==> config.mk <==
export PLATFORM = asap7
export DESIGN_NAME = gate_bist_ctrl
export DESIGN_NICKNAME = d
export VERILOG_FILES = /design/src/rtl/gate_bist_ctrl.sv
export SDC_FILE = /design/constraint.sdc
export NUM_CORES = 1
export LEC_CHECK = 0
export BUFFER_PORTS_ARGS = -buffer_cell BUFx2_ASAP7_75t_R
export CAP_MARGIN = 20
export CORE_MARGIN = 1
export CORE_UTILIZATION = 58
export CORNER = WC
export CTS_CLUSTER_SIZE = 30
export DETAILED_ROUTE_END_ITERATION = 16
export PLACE_DENSITY = 0.93
export REMOVE_ABC_BUFFERS = 1
export SYNTH_ARGS = -nofsm -noshare
export SYNTH_HDL_FRONTEND = slang
export SYNTH_SLANG_ARGS = --single-unit
==> constraint.sdc <==
# times in ps, capacitances in fF
create_clock -name clk -period 580 [get_ports clk]
set_input_delay 116 -clock clk [delete_from_list [all_inputs] [get_ports clk]]
set_output_delay 116 -clock clk [all_outputs]
set_load 3 [all_outputs]
==> src/rtl/gate_bist_ctrl.sv <==
// LFSR-driven BIST controller with MISR signature compaction for combinational gate models.
// Optional GATE_BIST_PIPE_EN: po_i is registered once before it reaches the MISR.
module gate_bist_ctrl #(
  parameter int                N_IN      = 23,
  parameter int                N_OUT     = 10,
  parameter int                PATTERNS  = 256,
  parameter logic [N_IN-1:0]   SEED      = 23'd1,
  parameter logic [N_IN-1:0]   TAPS      = 23'h420000,
  parameter logic [N_OUT-1:0]  MISR_TAPS = 10'h240
) (
  input  logic                            clk,
  input  logic                            rst,
  input  logic                            start,
  output logic [N_IN-1:0]                 pi_o,
  input  logic [N_OUT-1:0]                po_i,
  input  logic [N_OUT-1:0]                golden_i,
  output logic                            busy,
  output logic                            done,
  output logic                            pass,
  output logic [N_OUT-1:0]                signature,
  output logic [$clog2(PATTERNS+1)-1:0]   pat_cnt
);

  localparam int CW = $clog2(PATTERNS+1);
  localparam logic [N_IN-1:0] SEED_LOAD = (SEED == '0) ? {{(N_IN-1){1'b0}}, 1'b1} : SEED;
  localparam logic [CW-1:0]   CNT_LAST  = CW'(PATTERNS - 1);
  localparam logic [CW-1:0]   CNT_MAX   = CW'(PATTERNS);

  typedef enum logic [1:0] {IDLE, RUN, DONE} state_t;

  state_t           state, state_n;
  logic [N_IN-1:0]  lfsr, lfsr_n, lfsr_step;
  logic [N_OUT-1:0] misr, misr_n, misr_step, po_src;
  logic [CW-1:0]    cnt_n, cnt_inc;

`ifdef GATE_BIST_PIPE_EN
  logic [N_OUT-1:0] po_q;
  logic             primed, primed_n;

  always_ff @(posedge clk or posedge rst) begin
    if (rst) begin
      po_q   <= '0;
      primed <= 1'b0;
    end else begin
      po_q   <= po_i;
      primed <= primed_n;
    end
  end

  assign po_src = po_q;
`else
  assign po_src = po_i;
`endif

  assign lfsr_step = {lfsr[N_IN-2:0], ^(lfsr & TAPS)};
  assign misr_step = {misr[N_OUT-2:0], ^(misr & MISR_TAPS)} ^ po_src;
  assign cnt_inc   = (pat_cnt == CNT_MAX) ? pat_cnt : pat_cnt + 1'b1;

  always_ff @(posedge clk or posedge rst) begin
    if (rst) begin
      state   <= IDLE;
      lfsr    <= SEED_LOAD;
      misr    <= '0;
      pat_cnt <= '0;
    end else begin
      state   <= state_n;
      lfsr    <= lfsr_n;
      misr    <= misr_n;
      pat_cnt <= cnt_n;
    end
  end

  always_comb begin
    state_n = state;
    lfsr_n  = lfsr;
    misr_n  = misr;
    cnt_n   = pat_cnt;
`ifdef GATE_BIST_PIPE_EN
    primed_n = primed;
`endif
    case (state)
      IDLE, DONE: begin
        if (start) begin
          state_n = RUN;
          lfsr_n  = SEED_LOAD;
          misr_n  = '0;
          cnt_n   = '0;
`ifdef GATE_BIST_PIPE_EN
          primed_n = 1'b0;
`endif
        end
      end
      RUN: begin
`ifdef GATE_BIST_PIPE_EN
        // The first cycle only fills po_q; the LFSR stops once it has supplied PATTERNS patterns.
        primed_n = 1'b1;
        if (!primed || pat_cnt != CNT_LAST) lfsr_n = lfsr_step;
        if (primed) begin
          misr_n = misr_step;
          cnt_n  = cnt_inc;
          if (pat_cnt == CNT_LAST) state_n = DONE;
        end
`else
        lfsr_n = lfsr_step;
        misr_n = misr_step;
        cnt_n  = cnt_inc;
        if (pat_cnt == CNT_LAST) state_n = DONE;
`endif
      end
      default: state_n = IDLE;
    endcase
  end

  assign pi_o      = lfsr;
  assign signature = misr;
  assign busy      = (state == RUN);
  assign done      = (state == DONE);
  assign pass      = done && (misr == golden_i);

endmodule

==> results of run 1 <==
-- synth_stat cells (all sizes together) --
library cell | number | area, um^2
OR4 | 5 | 0.5103
AND2 | 3 | 0.2624
INV | 47 | 2.114
BUF | 47 | 3.703
AND5 | 1 | 0.1166
NAND2 | 3 | 0.3208
DFFASRHQN | 44 | 16.68
OAI21 | 4 | 0.4666
AO21 | 11 | 0.9769
OR3 | 2 | 0.1750
NOR3 | 1 | 0.1604
AOI22 | 1 | 0.1458
XOR2 | 9 | 1.443
OA211 | 2 | 0.2333
XNOR2 | 13 | 2.085
AND3 | 4 | 0.3499
AO32 | 33 | 3.849
TIEHI | 1 | 0.04374
AND4 | 4 | 0.4082
OA21 | 3 | 0.3062
NOR2 | 2 | 0.1750
-- flip-flops by register name, summed over array words and instances (netlist names) --
| register | flops |
|---|---|
| pi_o | 23 |
| pat_cnt | 9 |
| signature | 10 |
| state | 2 |
-- cell families after synthesis --
| logic type | Yosys count | synth area share |
|---|---|---|
| AOI/OAI and AO/OA | 54 | 0.1731 |
| xor gates and xnor gates | 22 | 0.1022 |
| buffers and inverters | 94 | 0.1685 |
| DFF | 44 | 0.4831 |
| other | 1 | 0.001267 |
| and+or+nand+nor | 25 | 0.07179 |
-- area by class of cell --
cell class	instances	area, um^2	area share
sequential	44	16.68	0.4152
multi-input combinational	101	11.98	0.2984
timing repair buffer	70	5.103	0.1270
inverter	47	2.129	0.05299
tie	44	1.925	0.04791
tap	56	1.633	0.04065
clock buffer	7	0.6415	0.01597
clock inverter	1	0.07290	0.001815
-- power groups by stage --
stage          Combinational [uW]  Clock, uW  Sequential, uW
4_1_cts                       177       37.0             133
3_3_place_gp                  174          0             134
2_1_floorplan                 130          0             132
3_5_place_dp                  177          0             135
5_1_grt                       185       38.8             135
6_report                      176       36.3             133
-- routing by layer --
metal	part of all wire	track usage	wire length, um	up-vias
M5	0.041	0.02595	26	0
M7	0	0	0	-
M4	0.094	0.03248	60	38
M6	0	0	0	0
M3	0.52	0.1767	329	178
M1	-	-	-	877
M2	0.35	0.1759	221	1320
-- per-stage QoR --
stage	hold slack [ps]	total power, uW
6_report	64.12	345.3
5_1_grt	61.26	358.3
4_1_cts	61.87	347.0
3_5_place_dp	85.21	311.7
3_3_place_gp	83.42	308.0
2_1_floorplan	80.17	261.5
-- worst paths after layout --
path | to | depth (start not counted) | from | slack [ps]
max in group asynchronous | pi_o[11] | 3 | rst | 343
worst max-delay path | pass | 5 | signature[1] | 25
worst max register to register | pat_cnt[3] | 5 | state[0] | 157
min in group asynchronous | signature[9] | 2 | rst | 88
worst min-delay path | state[1] | 3 | start | 64
worst min register to register | pi_o[0] | 1 | pi_o[0] | 83
-- critical path: cells and delay by family, from the launching register on --
family                 cells  cell delay [ps]
flip-flops                 1              122
AND/OR/NAND/NOR            2              107
XOR/XNOR                   1               60
buffers and inverters      1               38
AO/OA/AOI/OAI              1               30
==> impl_results.md, run 1 <==
* Clock power frac at 0.105
* Reg clk slew, reported paths at approximately 60 ps
* Setup violations, final at 0
* DRC Markers at 0
* Area grow syn2layout at 16.34%
* Pint at approximately 210 uW
* Period utilization at 0.9568
* Fill cell count at a little over 300
* Global-route wire length before repair at 1046 um
* Switching pwr at roughly 130 uW
* Routed Antenna Nets at 0
* Crit. End Element: output port
* Post-CTS setup buffers at 0
* Slew Limit Fails at 0
* Design area at 40.17 um^2
* ANT cells at 0
* Cts repair resizes at 0
* PwrDens at approximately 8600 nW/um^2
* IO Count at 68
* Max_cap viols at 0
* Synth Register Bits at 44
* Synth cell types at 28
* Vias in the first global route at 2249
* Worst slack, placed at 98.04 ps
* Required @ worst endpoint at between 400 and 500 ps
* Rel. slew slack at 0.1987
* Placer Congestion at between 0.5 and 0.6
* Share of cells above drive strength 1 at 0.3631
* Detailed Route WL at 638 um
* CTS HTree Levels at 2
* Die width at around 9.7 um
* Final Hold Vio Count at 0
* Worst path cell trace: XOR2x2 > OA21x2 > AND4x1 > AND5x1 > BUFx2
* Core Area at about 58 um^2
* End-of-flow core utilization at 0.6929
* Seq/Total Area, Yosys at 0.4831
* Maximum VDD drop at between 1.5 and 2 mV
* Clock root buffer: BUFx2
* Status: completed
* Post-DP HPWL at between 400 and 500 um
* Most frequent cells in the layout: 76 x BUFx2, 44 x DFFASRHQNx1, 44 x TIEHIx1
* Vias at approximately 2.4k
* Buffers on Ports at 67
* Grt ovf at 0
* Switching power share of the total at 0.3825
* Die area at about 94 um^2
* Fin cells at 370
* Max Clock Freq at 1802 MHz
* Clock Skews at about 8.4 ps
* Placed Cells at between 300 and 400
* Flop pwr share at 0.385
* Final TNS setup at 0 ps
* Clock sinks at 44
* Skew-Pair Late Insertion Delay at ~81 ps
* Critical path class: flip-flop to output port
* Hold WC Path Type: input pin to flip-flop
* RSZ-0062 raised after global routing: false
* Iteration-0 DRC Markers at 74
* CP Max Fanout at 3
* Worst setup margin at ~25 ps
* Minimum clock period at ~550 ps
* Slowest cell on crit path: DFFASRHQNx1
* Wire per inst at approximately 1.7 um
* Initial Utilization at 0.5956
* Drt pass-1 iters at 2
* Tot GR Track Use at 0.08435
* Arr. time, crit path at between 400 and 500 ps
* Die height at between 9 and 10 um
* Leading cell type in the layout, fill and taps excluded: BUFx2
* YS warnings at 1
* Pleak at about 0.36 uW
* Clock Tree Buf Depth at 2
* Post-Synthesis Cells at 240
* Placed cell area at 39.45 um^2
* Worst path max stage delay at about 120 ps
* Post-cts hold buffer count at 0
* Row count at 28
* Worst-Margin Slew at 256.4 ps
* Cell Area, Synth at around 35 um^2
* TritonCTS clock tree: built
* Largest net degree at the start of global routing at 39
* Vias per cell at about 6.5
* Combinational Power Share at 0.510
* Num CTS Buffers at 5
* CP startpoint kind: flip-flop
* Final Net Count at approximately 340
* Post-Synthesis Mean Instance Area at 0.1439 um^2
No activity file was read; power rests on OpenSTA's default activity.
==> inputs of run 2 (changes only) <==
Settings changed: BUFFER_PORTS_ARGS -buffer_cell BUFx2_ASAP7_75t_R to unset, CORE_UTILIZATION 58 to 60, DONT_BUFFER_PORTS set to 1, PLACE_DENSITY 0.93 to 0.85.
==> run 2 against run 1 <==
  * Count of clock-buffer cells in the layout fell by 1
  * Non-clock buffer count fell by 67
  * Sequential share of layout area rose by 5.8 points
  * Die area fell by 2.7%
  * Sequential power barely moved
  * Worst hold slack got worse by 31 ps
  * Combinational power fell by 20%
  * Worst setup slack improved by 23 ps
==> impl_results.md, run 2 (synthesis results as in run 1) <==
* Crit path launch: signature[1]
* CP Max Fanout at 3
* Vias at between 2k and 2.5k
* Row count at 27
* Share of cells above drive strength 1 at 0.1903
* Largest net degree at the start of global routing at 37
* Worst-Margin Slew at 198.4 ps
* Maximum VDD drop at ~1.7 mV
* Reg2reg start: state[1]
* Most frequent cells in the layout: 44 x DFFASRHQNx1, 44 x TIEHIx1, 43 x INVx1
* Core Area at 54.72 um^2
* Num CTS Buffers at 5
* Area grow syn2layout at 2.028%
* Post-cts hold buffer count at 0
* Max Clock Freq at 1878 MHz
* Die height at roughly 9.6 um
* Initial Utilization at 0.6310
* Period utilization at 0.9179
* Die area at 91.87 um^2
* Crit. End Element: output port
* Placed Cells at slightly below 300
* Post-DP HPWL at ~440 um
* Final TNS setup at 0 ps
* Vias in the first global route at between 1.5k and 2k
* Worst Hold Slack at around 33 ps
* Minimum clock period at about 530 ps
* Buffers on Ports at 0
* Max reg flops at 23
* Pleak at approximately 0.27 uW
* Clock Tree Buf Depth at 2
* Setup violations, final at 0
* Vias per cell at roughly 6.8
* Grt ovf at 0
* Clock root buffer: BUFx2
* Final Net Count at ~270
* Final Hold Vio Count at 0
* Tot GR Track Use at 0.08075
* Rel. slew slack at 0.3800
* Iteration-0 DRC Markers at 54
* Clock sinks at 44
* Worst R2R End: pat_cnt[0]
* Placer Congestion at 0.5407
* Status: completed
* Drt pass-1 iters at 4
* Slew Limit Fails at 0
* Detailed Route WL at a little under 600 um
* RSZ-0062 raised after global routing: false
* Post-CTS setup buffers at 0
* Critical path class: flip-flop to output port
* ANT cells at 0
* PwrDens at approximately 9000 nW/um^2
* Worst reg-to-reg path cell count at 5
* DRC Markers at 0
* Hold WC Path Type: input pin to flip-flop
* Flop-to-flop setup slack at 156 ps
* Arr. time, crit path at 416 ps
* HP Start: start
* Global-route wire length before repair at 921 um
* Max_cap viols at 0
* TritonCTS clock tree: built
* Wire per inst at about 2.0 um
* Required @ worst endpoint at 464 ps
* Skew-Pair Late Insertion Delay at just over 80 ps
* Routed Antenna Nets at 0
* Die width at approximately 9.6 um
* CTS HTree Levels at 2
* Reg clk slew, reported paths at between 60 and 70 ps
* CP startpoint kind: flip-flop
* IO Count at 68
* Fin cells at between 300 and 400
* Clock Skews at just over 9 ps
* Crit path to: pass
* Cts repair resizes at 0
[run 2: cell types whose count changed in the layout (fill, tap and decap cells not counted)]
cell / previous run / this run
BUFx2: 76 / 8
INVx5: 0 / 1
BUFx8: 0 / 1
BUFx10: 1 / 0
[run 2: worst max-delay path: stages (launching register included)]
cell         delay [ps]
DFFASRHQNx1         121
XOR2x2               60
OA21x2               31
AND4x1               44
AND5x1               78
[run 2: layout make-up]
type / count / area [um^2]
clock buffer: 6 / 0.5395
clock inverter: 2 / 0.1750
fill: 297 / 19.49
inverter: 47 / 2.129
multi-input combinational: 101 / 11.98
sequential: 44 / 16.68
tap: 54 / 1.575
tie: 44 / 1.925
timing repair buffer: 3 / 0.2187
[run 2: report_power, final]
group          total [uW]  switching [uW]  leakage [uW]  internal [uW]
registers             133            22.5        0.0955            110
logic                 141            79.4         0.167           61.8
clock network        35.4            22.3        0.0108           13.1
total                 309             124         0.273            185
[run 2: worst min-delay path by stage]
stage / to / slack [ps] / cells past startpoint
after floorplan: pi_o[0] / 80 / 1
after global placement: pi_o[0] / 83 / 1
after detailed placement: pi_o[0] / 84 / 1
after CTS: state[1] / 31 / 2
after global routing: state[1] / 26 / 2
final: state[1] / 33 / 2
[run 2: metal layers]
metal  global-route usage  vias to the layer above  wire, um  share of wire
M1                      -                      743         -              -
M3                 0.1562                      163       276           0.47
M5                0.03716                        0        44          0.075
M7                      0                        -         0              0
M6                      0                        0         0              0
M4                0.04927                       41        89           0.15
M2                 0.1572                     1114       177           0.30
[run 2: stage by stage]
step	total power, uW	utilization	cell area, um^2	worst slack [ps]
2_1_floorplan	261.5	-	32.70	71.48
6_report	309.5	0.6438	35.23	47.63
5_1_grt	320.8	0.6438	35.23	37.51
3_5_place_dp	277.2	0.6307	34.51	149.5
3_3_place_gp	274.6	0.6307	34.51	154.5
4_1_cts	311.3	0.6438	35.23	47.42
